--- config.mk ---
export PLATFORM = asap7
export DESIGN_NAME = cdc_line_echo
export DESIGN_NICKNAME = d
export VERILOG_FILES = /design/src/rtl/cdc_line_echo.sv
export SDC_FILE = /design/constraint.sdc
export NUM_CORES = 1
export LEC_CHECK = 0
export BUFFER_PORTS_ARGS = -buffer_cell BUFx2_ASAP7_75t_R
export CAP_MARGIN = 30
export CORE_UTILIZATION = 50
export CORNER = BC
export DETAILED_ROUTE_END_ITERATION = 12
export PLACE_DENSITY = 0.71
export SLEW_MARGIN = 10
export SYNTH_ARGS = -nofsm -noshare
export SYNTH_HDL_FRONTEND = slang
export SYNTH_SLANG_ARGS = --single-unit
--- constraint.sdc ---
# times in ps, capacitances in fF
create_clock -name clk_i -period 300 [get_ports clk_i]
set_input_delay 0 -clock clk_i [delete_from_list [all_inputs] [get_ports clk_i]]
set_output_delay 0 -clock clk_i [all_outputs]
set_load 10 [all_outputs]
--- src/rtl/cdc_line_echo.sv ---
// Line-buffered echo endpoint for the USB CDC core: collects OUT bytes (uppercased)
// until an end-of-line byte or a full buffer, then streams the line back on IN.
module cdc_line_echo #(
  parameter int         BUF_DEPTH = 32,
  parameter logic [7:0] EOL_CHAR  = 8'h0D,
  parameter bit         APPEND_LF = 1'b1
) (
  input  logic       clk_i,
  input  logic       rst_i,
  input  logic [7:0] out_data_i,
  input  logic       out_valid_i,
  output logic       out_ready_o,
  output logic [7:0] in_data_o,
  output logic       in_valid_o,
  input  logic       in_ready_i,
  output logic       busy_o
);

  localparam int PW = $clog2(BUF_DEPTH);
  localparam int CW = PW + 1;
  localparam logic [CW-1:0] FULL = CW'(BUF_DEPTH);

  typedef enum logic [1:0] {
    ST_RX,
    ST_TX_DATA,
    ST_TX_CR,
    ST_TX_LF
  } state_t;

  function automatic logic [7:0] to_upper(input logic [7:0] b);
    return (b >= 8'h61 && b <= 8'h7A) ? b - 8'h20 : b;
  endfunction

  state_t          state, state_d;
  logic [CW-1:0]   count, count_d, count_inc;
  logic [PW-1:0]   rd_ptr, rd_ptr_d, rd_addr;
  logic            eol, eol_d;
  logic            in_valid_d;
  logic [7:0]      in_data_d;
  logic            wr_en, rd_load;
  logic            rx_fire, tx_fire, last_byte;

  logic [7:0] mem [BUF_DEPTH];

  assign out_ready_o = (state == ST_RX) && !rst_i;
  assign busy_o      = (state != ST_RX);
  assign rx_fire     = out_valid_i && out_ready_o;
  assign tx_fire     = in_valid_o && in_ready_i;
  assign count_inc   = count + CW'(1);
  // TX_DATA is only entered with at least one stored byte, so count-1 never underflows.
  assign last_byte   = ({1'b0, rd_ptr} == (count - CW'(1)));

  // NOTE: every variable gets a default before the case so no path leaves one
  // unassigned; otherwise synthesis infers a latch.
  always_comb begin
    state_d    = state;
    count_d    = count;
    rd_ptr_d   = rd_ptr;
    eol_d      = eol;
    in_valid_d = in_valid_o;
    in_data_d  = in_data_o;
    wr_en      = 1'b0;
    rd_load    = 1'b0;
    rd_addr    = rd_ptr;

    case (state)
      ST_RX: begin
        if (rx_fire) begin
          if (out_data_i == EOL_CHAR) begin
            eol_d   = 1'b1;
            state_d = (count == '0) ? ST_TX_CR : ST_TX_DATA;
          end else begin
            wr_en   = 1'b1;
            count_d = count_inc;
            if (count_inc == FULL) begin
              eol_d   = 1'b0;
              state_d = ST_TX_DATA;
            end
          end
        end
      end

      ST_TX_DATA: begin
        if (!in_valid_o) begin
          // Bubble cycle: the registered buffer read fills the output register.
          rd_load    = 1'b1;
          in_valid_d = 1'b1;
        end else if (tx_fire) begin
          if (last_byte) begin
            rd_ptr_d = '0;
            count_d  = '0;
            if (eol) begin
              state_d   = ST_TX_CR;
              in_data_d = 8'h0D;
            end else begin
              state_d    = ST_RX;
              in_valid_d = 1'b0;
            end
          end else begin
            // Fetch the next byte at the transfer edge to keep the stream gap-free.
            rd_ptr_d = rd_ptr + PW'(1);
            rd_addr  = rd_ptr + PW'(1);
            rd_load  = 1'b1;
          end
        end
      end

      ST_TX_CR: begin
        if (!in_valid_o) begin
          in_valid_d = 1'b1;
          in_data_d  = 8'h0D;
        end else if (tx_fire) begin
          if (APPEND_LF) begin
            state_d   = ST_TX_LF;
            in_data_d = 8'h0A;
          end else begin
            state_d    = ST_RX;
            in_valid_d = 1'b0;
          end
        end
      end

      ST_TX_LF: begin
        if (tx_fire) begin
          state_d    = ST_RX;
          in_valid_d = 1'b0;
        end
      end

      default: state_d = ST_RX;
    endcase
  end

  // NOTE: sequential state uses non-blocking assignments so every register
  // samples pre-edge values, independent of statement order.
  always_ff @(posedge clk_i) begin
    if (rst_i) begin
      state      <= ST_RX;
      count      <= '0;
      rd_ptr     <= '0;
      eol        <= 1'b0;
      in_valid_o <= 1'b0;
      in_data_o  <= 8'h00;
    end else begin
      state      <= state_d;
      count      <= count_d;
      rd_ptr     <= rd_ptr_d;
      eol        <= eol_d;
      in_valid_o <= in_valid_d;
      in_data_o  <= rd_load ? mem[rd_addr] : in_data_d;
    end
  end

  // NOTE: the line buffer is not reset; count gates what is ever read, and a
  // reset-free array maps onto block RAM.
  always_ff @(posedge clk_i) begin
    if (wr_en) mem[count[PW-1:0]] <= to_upper(out_data_i);
  end

endmodule

Word level (Yosys, flattened, before mapping)
Memories as Yosys holds them, arrays and structs flattened.
Cells that the tools add are included.
{"block": "word_totals", "ff_bits": 23, "latch_bits": 0, "ramBits": 256, "romBits": 0, "inputBits": 12, "output_inout_bits": 11, "wordCells": 100, "n_memories": 1}
{"name": "mem", "depth": 32, "word_bits": 8, "rd": 1, "rd_clocked_by_memory_dff": 0, "wr": 1, "line_no": "43", "text": "logic [7:0] mem [BUF_DEPTH];"}
{"block": "classes", "addsub": 4, "mul": 0, "n_div": 0, "n_lt_le_gt_ge": 2, "n_eq_ne": 20, "shifts": 0, "muxes": 49, "n_bitwise": 0, "reduce_logical": 18}
{"operator": "2-to-1 mux 8 bit", "count": 8}
{"operator": "2-to-1 mux 6 bit", "count": 5}
{"operator": "2-to-1 mux 5 bit", "count": 5}
{"operator": "2-to-1 mux 2 bit", "count": 11}
{"operator": "2-to-1 mux 1 bit", "count": 16}
{"operator": "!= test 2 bit (second input constant)", "count": 8}
{"operator": "one-hot mux 8 bit (2 select lines)", "count": 1}
{"operator": "!= test 3 bit (second input constant)", "count": 4}
{"operator": "one-hot mux 6 bit (2 select lines)", "count": 1}
{"operator": "AND reduction 6 bit", "count": 2}
{"operator": "equality test 8 x 4 -> 1 bit (second input constant)", "count": 1}
{"operator": "greater-or-equal comparator 8 x 7 -> 1 bit (second input constant)", "count": 1}
{"operator": "less-or-equal comparator 8 x 7 -> 1 bit (second input constant)", "count": 1}
{"operator": "one-hot mux 2 bit (4 select lines)", "count": 1}
{"operator": "AND reduction 8 bit", "count": 1}
{"operator": "subtractor 8 x 6 -> 8 bit (second input constant)", "count": 1}
{"operator": "adder 6 x 1 -> 6 bit (second input constant)", "count": 1}
{"operator": "equality test 5 x 6 -> 1 bit", "count": 1}
{"operator": "equality test 6 bit (second input constant)", "count": 1}
{"operator": "zero test 6 bit", "count": 1}
{"operator": "AND reduction 3 bit", "count": 2}
{"operator": "nonzero test 2 bit", "count": 3}
{"operator": "nonzero test 3 bit", "count": 2}
{"operator": "subtractor 6 x 1 -> 6 bit (second input constant)", "count": 1}
{"operator": "other kinds (10)", "count": 14}

Logic depth before layout (Yosys ltp)
Gate-level depths: netlist of run 1.
{"block": "logic_depth", "ltp_word": 8, "ltp_mapped": 15, "mapped_depth_nobuf": 10}

Least setup slack after synthesis of run 1
OpenSTA, ideal clock, no wires.
{"block": "synth_path", "path_kind": "register to register", "from": "register count[3]", "to": "register in_data_o[0]", "t_arrival_ps": 319.0, "t_required_ps": 286.6, "setup_slack_ps": -32.4, "path_stages_with_launch": 14, "path_buffers": 3, "synth_period_minus_slack_ps": 332.4, "path_cell_list": "DFFHQNx1 > BUFx3 > AND4x2 > AND4x1 > OA31x2 > AO31x2 > XNOR2x2 > BUFx6f > BUFx6f > AND2x2 > OR4x1 > AND4x1 > OR4x1 > OAI22x1"}
{"block": "synth_via", "elab_chain_cells": 8, "elab_cells_between_ends": 19, "cone_classes": "add/sub: 1; eq/ne: 6; mux: 9; reduce/logical: 2; memory: 1"}
{"element": "start: declaration", "line_no": "35", "text": "logic [CW-1:0] count, count_d, count_inc;"}
{"element": "start signal: assignment", "line_no": "146", "text": "count <= count_d;"}
{"element": "subtractor 6 x 1 -> 6 bit (*)", "line_no": "51", "text": "assign last_byte = ({1'b0, rd_ptr} == (count - CW'(1)));"}
{"element": "equality test 5 x 6 -> 1 bit (*)", "line_no": "51"}
{"element": "2-to-1 mux 5 bit / 2-to-1 mux 1 bit (equally long branches)", "line_no": "89", "text": "if (last_byte) begin"}
{"element": "2-to-1 mux 5 bit / 2-to-1 mux 1 bit (equally long branches)", "line_no": "88", "text": "end else if (tx_fire) begin"}
{"element": "2-to-1 mux 5 bit / 2-to-1 mux 1 bit (equally long branches)", "line_no": "84", "text": "if (!in_valid_o) begin"}
{"element": "2-to-1 mux 5 bit / 2-to-1 mux 1 bit (equally long branches)", "line_no": "66", "text": "case (state)"}
{"element": "memory (32 x 8 bit), or another cell as far along"}
{"element": "2-to-1 mux 8 bit / AND reduction 6 bit (equally long branches)"}
{"element": "end signal: assignment", "line_no": "150", "text": "in_data_o <= rd_load ? mem[rd_addr] : in_data_d;"}
{"element": "end: declaration", "line_no": "13", "text": "output logic [7:0] in_data_o,"}
Mark *: on every way between the ends. The rest lies on a longest branch, timed or not.
A chain may end at the register's enable or synchronous reset.

Final worst setup path of run 1
{"block": "layout_path", "from": "register count[0]", "to": "register in_data_o[6]"}
Same word-level chain as after synthesis.

==> flow_summary.toml, run 1 <==
[synthesis]
synth_seq_cells = 279
synthTopCellsByCount = "359 x NAND2x1, 279 x DFFHQNx1, 258 x OA21x2"
synth_top_area_share_pct = 40.27
synth.most_common_cell = "NAND2x1"
synth_top_area_cell = "DFFHQNx1"
syn_area_per_cell_um2 = 0.1279
ys_types = 40
synth-seq-area-share_pct = 40.27
netlist_instances = 1579
yosysWarnings = 1
synthFlopType = "DFFHQNx1"
ys_async_sr_fraction_pct = 0
synth_area_um2 = 202.0
synthTopCellsByArea = "DFFHQNx1 40%, NAND2x1 16%, OA21x2 13%"
synth_nets = 1591

[placed_design]
dp_slack_ps = -36.90
dp_hpwl_um = 3291
portBuffers = 22
gp_congestion = 0.5950
post_dp_cell_area_um2 = 212.5

[finish]
fill_cells = 1985
multiInputGateArea_um2 = 108.6
drive_above_1_share_pct = 45.01
syn_to_final_growth_pct = 12.11
nNetsFinal = 1714
finalInstanceArea_um2 = 226.5
antenna_cells = 0
final_util_pct = 56.58
seqCellArea_um2 = 81.37

[setup_path]
worstPathCellList = "AND4x2 > AND4x1 > OA31x2 > AO31x2 > XNOR2x2 > BUFx6f > BUFx6f > NAND2x1 > OA211x2 > OR4x1 > AND3x1 > AO32x1"
worstPathRequired_ps = 372
cp_common_cell = "BUFx6f"
slowest_delay_ps = 43
start_kind = "flop"
cpLargestDelayFamily = "simple AND/OR/NAND/NOR gates"
cp.arrival_ps = 408
cp_num_buf_inv = 2
end_kind = "flop"
slowest_stage = "DFFHQNx1"
cp_max_fo = 10
path_class = "reg2reg"

[cts]
cts_tree = "done"
cts_root_buf = "BUFx4"
h-tree-depth = 1
cts_buffers = 31
clock_sinks = 279
clk_latency_ps = 78
clockBufferDepth = 3
clkTransAtPathRegs_ps = 13

[timing]
finClkSkew_ps = 6.291
setup_viol = 9
min_period_ps = 335.8
rsz0062_at_grt = "yes"
fmax_mhz = 2978
period_share_pct = 111.9
hold_violations = 0
worst_slack_ps = -35.79
setup_tns_ps = -264.7
slew_headroom_pct = 62.98
slew_violations = 0
worstMarginPinSlew_ps = 118.5

[floorplanning]
die-area_um2 = 488.4
placementRows = 74
num_io_pins = 23
start_util_pct = 50.47
core_area_um2 = 400.3
fp.dieW_um = 22.10
die_y_um = 22.10

[global_routing]
grt_overflow = 0
grt_pass1_wl_um = 7182
track_usage_pct = 11.66
grt_pass1_vias = 12902
grt_max_degree = 36

[detailed_routing]
wire_per_inst_um = 2.563
wl_um = 4793
drc = 0
drtPass1Iterations = 4
vias = 14656
drt_iter0_drc = 296
viasPerCell = 7.837
antenna_left = 0

[outcome]
status = "finished, violations left"
violations = "setup timing"

[power]
p_leak_nw = 176.8
power-per-cell-area_nw_per_um2 = 12650
peakVddDrop_uv = 4610

[job]
drv_cap = 0

[hold_path]
hold_path.class = "in2reg"
logic make-up (layout without fill, tap and decap cells):
group	count (synthesis)	after routing	share of synthesized area, %
compound gates	437	437	23.65
xor+xnor	12	12	0.9527
fa+ha+maj	1	1	0.06496
buf+inv	196	339	6.250
flops	279	279	40.27
simple gates	654	654	28.81
path summary, 6_finish.rpt:
kind	start	endpoint	slack (ps)	depth (start not counted)
min	out_data_i[7]	mem[8][7]	2	5
min reg2reg	mem[28][5]	mem[28][5]	45	2
max	count[0]	in_data_o[6]	-36	12
max reg2reg	count[0]	in_data_o[6]	-36	12
tightest hold or removal path: cells and delay by family:
family | cells | cell delay [ps]
AOI/OAI and AO/OA | 1 | 24
buffers and inverters | 4 | 66
state kept, by name, summed over array words and instances (netlist names):
signal,cells
mem,256
in_data_o,8
count,6
rd_ptr,5
state,2
eol,1
in_valid_o,1
area by class of cell:
cell class,count,area share [%]
repair buffers,219,9.322
clock buffers,53,3.573
inverters,67,1.300
flip-flops and latches,279,35.93
multi-input cells,1104,47.97
well taps,148,1.906
layout by cell type (no fill, tap or decap), types with 14 or more instances in the layout:
cell      count
BUFx8        28
INVx1        66
NAND2x1     359
NOR2x1       22
DFFHQNx1    278
BUFx4f       16
AO33x2       14
AO21x1       60
OR3x1        41
BUFx2        66
AND2x2      122
OA211x2      47
AND3x1       36
AND4x1       14
OR2x2        17
BUFx6f       26
OR4x1        29
BUFx3       121
OA21x2      258
report_power, final:
| group | total (mW) | internal (mW) | leakage [nW] | switching [mW] |
|---|---|---|---|---|
| clock network | 1.17 | 0.671 | 6.85 | 0.503 |
| registers | 1.49 | 1.46 | 36.6 | 0.0273 |
| logic | 0.206 | 0.110 | 133 | 0.0959 |
metrics by stage:
stage,power [mW],instances,hold slack [ps]
after floorplan,1.691,1579,3.579
after global placement,1.725,1768,22.17
after detailed placement,1.726,1768,22.88
after CTS,2.868,1864,0.2289
after global routing,2.923,1870,0.5344
final,2.866,1870,2.415
per-layer routing:
metal	GRT usage, %	wire (um)	vias to the layer above	share of wire (%)
M1	-	-	5588	-
M3	22.97	2237	872	47
M5	1.781	84	0	1.8
M6	0	0	0	0
M4	2.938	539	80	11
M2	29.10	1931	8116	40
M7	0	0	-	0
repair_timing:
item | in CTS | in global routing
hold endpoints to repair | 268 | 0
endpoints found under the setup margin | 9 | 10
setup buffers | 5 | 4
hold buffers | 38 | 0
gates cloned | 0 | 2
resized for setup | 23 | 14
pin swaps | 13 | 11
Note: power is estimated with default switching activity, not from simulation.
==> run 2: changes to the inputs <==
--- a/config.mk
+++ b/config.mk
@@ -11,6 +11,6 @@
 export CORNER = BC
 export DETAILED_ROUTE_END_ITERATION = 12
-export PLACE_DENSITY = 0.71
-export SLEW_MARGIN = 10
+export PLACE_DENSITY = 0.68
+export SLEW_MARGIN = 20
 export SYNTH_ARGS = -nofsm -noshare
 export SYNTH_HDL_FRONTEND = slang
==> constraint.sdc (replaced) <==
# times in ps, capacitances in fF
create_clock -name clk_i -period 364 [get_ports clk_i]
set_input_delay 0 -clock clk_i [delete_from_list [all_inputs] [get_ports clk_i]]
set_output_delay 0 -clock clk_i [all_outputs]
set_load 1 [all_outputs]
==> run 2 against run 1 <==
Effect of this change: the run now ends clean; wire length fell by 0.75%; worst setup slack improved by 38 ps; design area fell by 4.9%; sequential power fell by 17%; largest power group unchanged; count of clock-buffer cells in the layout rose by 2; hold slack improved by 3.0 ps.
==> flow_summary.toml, run 2 (synthesized netlist as in run 1, its figures left out) <==
[global_routing]
grt_overflow = 0
grt_max_degree = 44
grt_pass1_wl_um = 7102
track_usage_pct = 11.69
grt_pass1_vias = 12375

[detailed_routing]
drt_iter0_drc = 312
vias = 14337
viasPerCell = 8.109
antenna_left = 0
wirelength_m2_um = 1970
drc = 0
dr_wl_m3_um = 2188
wl_m4_um = 526
wl_um = 4757
wire_per_inst_um = 2.691
drtPass1Iterations = 4

[cts]
h-tree-depth = 2
clockBufferDepth = 3
clock_sinks = 279
clkTransAtPathRegs_ps = 13
cts_root_buf = "BUFx4"
cts_tree = "done"
cts_buffers = 34
clk_latency_ps = 73

[placed_design]
post_dp_cell_area_um2 = 204.3
portBuffers = 22
post-place-cells = 1676
dp_hpwl_um = 3177
gp_congestion = 0.6478

[outcome]
status = "completed"

[timing]
setup_viol = 0
slew_headroom_pct = 56.70
worstMarginPinSlew_ps = 138.6
fmax_mhz = 2761
period_share_pct = 99.50
finClkSkew_ps = 5.719
hold_violations = 0
min_period_ps = 362.2
setup_tns_ps = 0
slew_violations = 0
rsz0062_at_grt = "no"

[floorplanning]
die-area_um2 = 488.4
core_area_um2 = 400.3
die_y_um = 22.10
num_io_pins = 23
fp.dieW_um = 22.10
start_util_pct = 50.47
placementRows = 74

[setup_path]
worstPathRequired_ps = 423
cp.arrival_ps = 422
path_class = "reg2reg"
cp_max_fo = 43
cpLargestDelayFamily = "simple AND/OR/NAND/NOR gates"
r2r_setup_slack_ps = 2
start_kind = "flop"
worstPathCellList = "AND4x2 > AND4x1 > OA31x2 > AO31x2 > XNOR2x2 > BUFx24 > AND2x2 > OR4x1 > AND4x1 > OR4x1 > OAI22x1"
slowest_stage = "DFFHQNx1"
slowest_delay_ps = 42
end_kind = "flop"
cp_num_buf_inv = 1

[finish]
antenna_cells = 0
fill_cells = 2021
finalNonFillerCells = 1768
largest_register_ffs = 256
drive_above_1_share_pct = 41.23
most-common-layout-cells = "359 x NAND2x1, 279 x DFFHQNx1, 258 x OA21x2, 125 x AND2x2, 67 x INVx1"
finalInstanceArea_um2 = 215.3
nNetsFinal = 1611
mostFrequentLayoutCell = "NAND2x1"
syn_to_final_growth_pct = 6.568

[power]
power-per-cell-area_nw_per_um2 = 10940
peakVddDrop_uv = 3495
p_leak_nw = 159.2

[hold_path]
hold_path.class = "in2reg"

[job]
drv_cap = 0
run 2: final timing paths:
check                                   start           end  cells after the start
worst min register to register     mem[17][2]    mem[17][2]                      2
worst min-delay path            out_data_i[0]    mem[13][0]                      5
worst max register to register       count[2]  in_data_o[0]                     11
worst max-delay path                 count[2]  in_data_o[0]                     11
run 2: worst register-to-register path, delay by kind of cell (launching register included):
family / cells / stage delay, ps
compound gates: 3 / 64
simple gates: 6 / 181
buf+inv: 1 / 25
flops: 1 / 42
xor+xnor: 1 / 36
run 2: timing repair:
action / CTS / global route
endpoints found under the setup margin: 0 / 3
gates resized for setup: 0 / 0
setup buffers: 0 / 2
hold buffers: 33 / 0
endpoints found under the hold margin: 249 / 0
run 2: power breakdown:
part | total, mW | leakage [nW] | switching, mW | internal [mW]
sequential | 1.23 | 36.6 | 0.0223 | 1.20
clock | 0.970 | 6.81 | 0.428 | 0.542
combinational | 0.160 | 116 | 0.0772 | 0.0823
total | 2.36 | 159 | 0.528 | 1.83
run 2: stage by stage:
step	worst slack (ps)	hold WS, ps	power, mW	utilization [%]
2_1_floorplan	31.61	3.579	1.392	-
3_3_place_gp	14.68	22.00	1.415	51.04
3_5_place_dp	14.17	21.84	1.416	51.04
4_1_cts	11.37	2.907	2.358	53.74
5_1_grt	0.1907	2.707	2.404	53.78
6_report	1.831	5.408	2.355	53.78
run 2: routing by layer:
metal	GRT usage (%)	part of all wire [%]	vias to the layer above
M1	-	-	5383
M2	30.06	41	8020
M3	21.99	46	856
M4	3.331	11	76
M5	1.772	1.5	2
M6	0	0.021	0
M7	0	0	-
run 2: layout make-up:
cell class              count  area [um^2]  area share, %
clock inverters             2       0.3937         0.1829
well taps                 148        4.316          2.005
flip-flops and latches    279        81.36          37.79
multi-input cells        1104        108.0          50.18
inverters                  67        2.931          1.361
clock buffers              55        8.004          3.718
repair buffers            113        10.25          4.761
==> run 3: changes to the inputs <==
Settings changed: MAX_ROUTING_LAYER set to M5.
==> run 3 against run 2 <==
Effect of this change: utilization grew 0.087 points; via count decreased by 1.1%; wire length rose by 0.34%; maximum frequency up 1.3%; sequential share of layout area down 0.061 points; worst setup slack better by 4.8 ps; non-clock buffer count unchanged; combinational power hardly changed; highest routed layer is now M5.
==> flow_summary.toml, run 3 (synthesized netlist as in run 1, its figures left out) <==
[outcome]
status = "completed"

[floorplanning]
core_area_um2 = 400.3
num_io_pins = 23
start_util_pct = 50.47
die_y_um = 22.10
die-area_um2 = 488.4
fp.dieW_um = 22.10
placementRows = 74

[timing]
worstMarginPinSlew_ps = 138.0
slew_headroom_pct = 56.86
finClkSkew_ps = 4.406
hold_violations = 0
fmax_mhz = 2798
setup_tns_ps = 0
slew_violations = 0
rsz0062_at_grt = "no"
setup_viol = 0
min_period_ps = 357.4
period_share_pct = 98.18

[detailed_routing]
viasPerCell = 8.005
vias = 14184
drtPass1Iterations = 4
antenna_left = 0
drt_iter0_drc = 408
drc = 0
wire_per_inst_um = 2.694
wl_um = 4773

[setup_path]
reg2reg_from = "count[2]"
cp_max_fo = 25
worstPathRequired_ps = 425
path_class = "reg2reg"
r2r-end = "in_data_o[1]"
critPathCapture = "in_data_o[1]"
r2r_cells = 12
cp.arrival_ps = 418
crit_start = "count[2]"
start_kind = "flop"
r2r_setup_slack_ps = 7
end_kind = "flop"

[global_routing]
track_usage_pct = 15.35
grt_max_degree = 44
grt_pass1_vias = 12421
grt_overflow = 0
grt_pass1_wl_um = 7169

[placed_design]
post_dp_cell_area_um2 = 204.3
portBuffers = 22
dp_hpwl_um = 3213
gp_congestion = 0.7624

[finish]
mostFrequentLayoutCell = "NAND2x1"
nNetsFinal = 1612
antenna_cells = 0
most-common-layout-cells = "359 x NAND2x1, 279 x DFFHQNx1, 258 x OA21x2, 124 x AND2x2, 67 x INVx1"
drive_above_1_share_pct = 41.38
finalInstanceArea_um2 = 215.6
largest_register_ffs = 256
syn_to_final_growth_pct = 6.741

[cts]
clockBufferDepth = 3
cts_tree = "done"
cts_buffers = 35
cts_root_buf = "BUFx4"
h-tree-depth = 2
clk_latency_ps = 72
clock_sinks = 279
clkTransAtPathRegs_ps = 12

[hold_path]
hold_path.class = "in2reg"

[power]
p_leak_nw = 159.7
power-per-cell-area_nw_per_um2 = 11070
peakVddDrop_uv = 4045

[job]
drv_cap = 0
run 3: cell count changes in the layout (fill, tap and decap cells not counted):
cell / previous run / this run
AND2x2: 125 / 124
CKINVDCx5p33: 1 / 0
BUFx4f: 6 / 8
INVx3: 1 / 2
BUFx2: 65 / 66
AND2x4: 0 / 1
BUFx12: 2 / 3
run 3: worst min-delay path by stage:
stage,slack [ps],startpoint,end,cells after the start
3_3_place_gp,21,rst_i,in_valid_o,2
4_1_cts,4,out_valid_i,eol,7
3_5_place_dp,22,rst_i,in_valid_o,2
5_1_grt,2,out_valid_i,eol,7
6_report,7,out_data_i[2],mem[9][2],5
2_1_floorplan,4,out_data_i[1],mem[0][1],1
run 3: cell type report:
| type | count | area [um^2] |
|---|---|---|
| clock buffer | 59 | 8.544 |
| clock inverter | 2 | 0.1458 |
| fill | 2043 | 184.7 |
| inverter | 67 | 2.931 |
| multi-input combinational | 1104 | 108.1 |
| sequential | 279 | 81.36 |
| tap | 148 | 4.316 |
| timing repair buffer | 113 | 10.25 |
run 3: where the power goes:
group	leakage, nW	internal [mW]	switching [mW]
registers	36.6	1.20	0.0220
logic	116	0.0824	0.0770
clock network	7.21	0.575	0.425
run 3: routing by layer:
metal	global-route usage, %	routed length (um)	vias up
M4	2.674	505	84
M5	2.463	111	0
M2	30.30	2003	7822
M1	-	-	5388
M3	22.22	2153	890
M6	-	0	0
M7	-	0	-
run 3: repair_timing:
item	in CTS	in global routing
endpoints found under the hold margin	247	0
setup buffers	0	2
endpoints found under the setup margin	0	6
hold buffers	33	0
gates resized for setup	0	1
run 3: worst max-delay path, cell delays in order (launching register included):
cell and delay [ps]:
DFFHQNx1 42, AND4x2 36, AND4x1 25, OA31x2 28
AO31x2 24, XNOR2x2 35, BUFx6f 18, BUFx6f 17
AND2x4 22, OR3x1 21, OA211x2 28, OAI21x1 12
AO32x1 20
run 3: metrics by stage:
| step | worst slack, ps | hold slack, ps | cells | utilization, % | power [mW] |
|---|---|---|---|---|---|
| 3_5_place_dp | 13.24 | 21.78 | 1676 | 51.04 | 1.415 |
| 3_3_place_gp | 13.21 | 21.47 | 1676 | 51.04 | 1.415 |
| 2_1_floorplan | 31.61 | 3.579 | 1579 | - | 1.392 |
| 5_1_grt | 0.1441 | 2.181 | 1772 | 53.87 | 2.439 |
| 4_1_cts | 11.15 | 3.673 | 1770 | 53.81 | 2.390 |
| 6_report | 6.607 | 6.842 | 1772 | 53.87 | 2.386 |
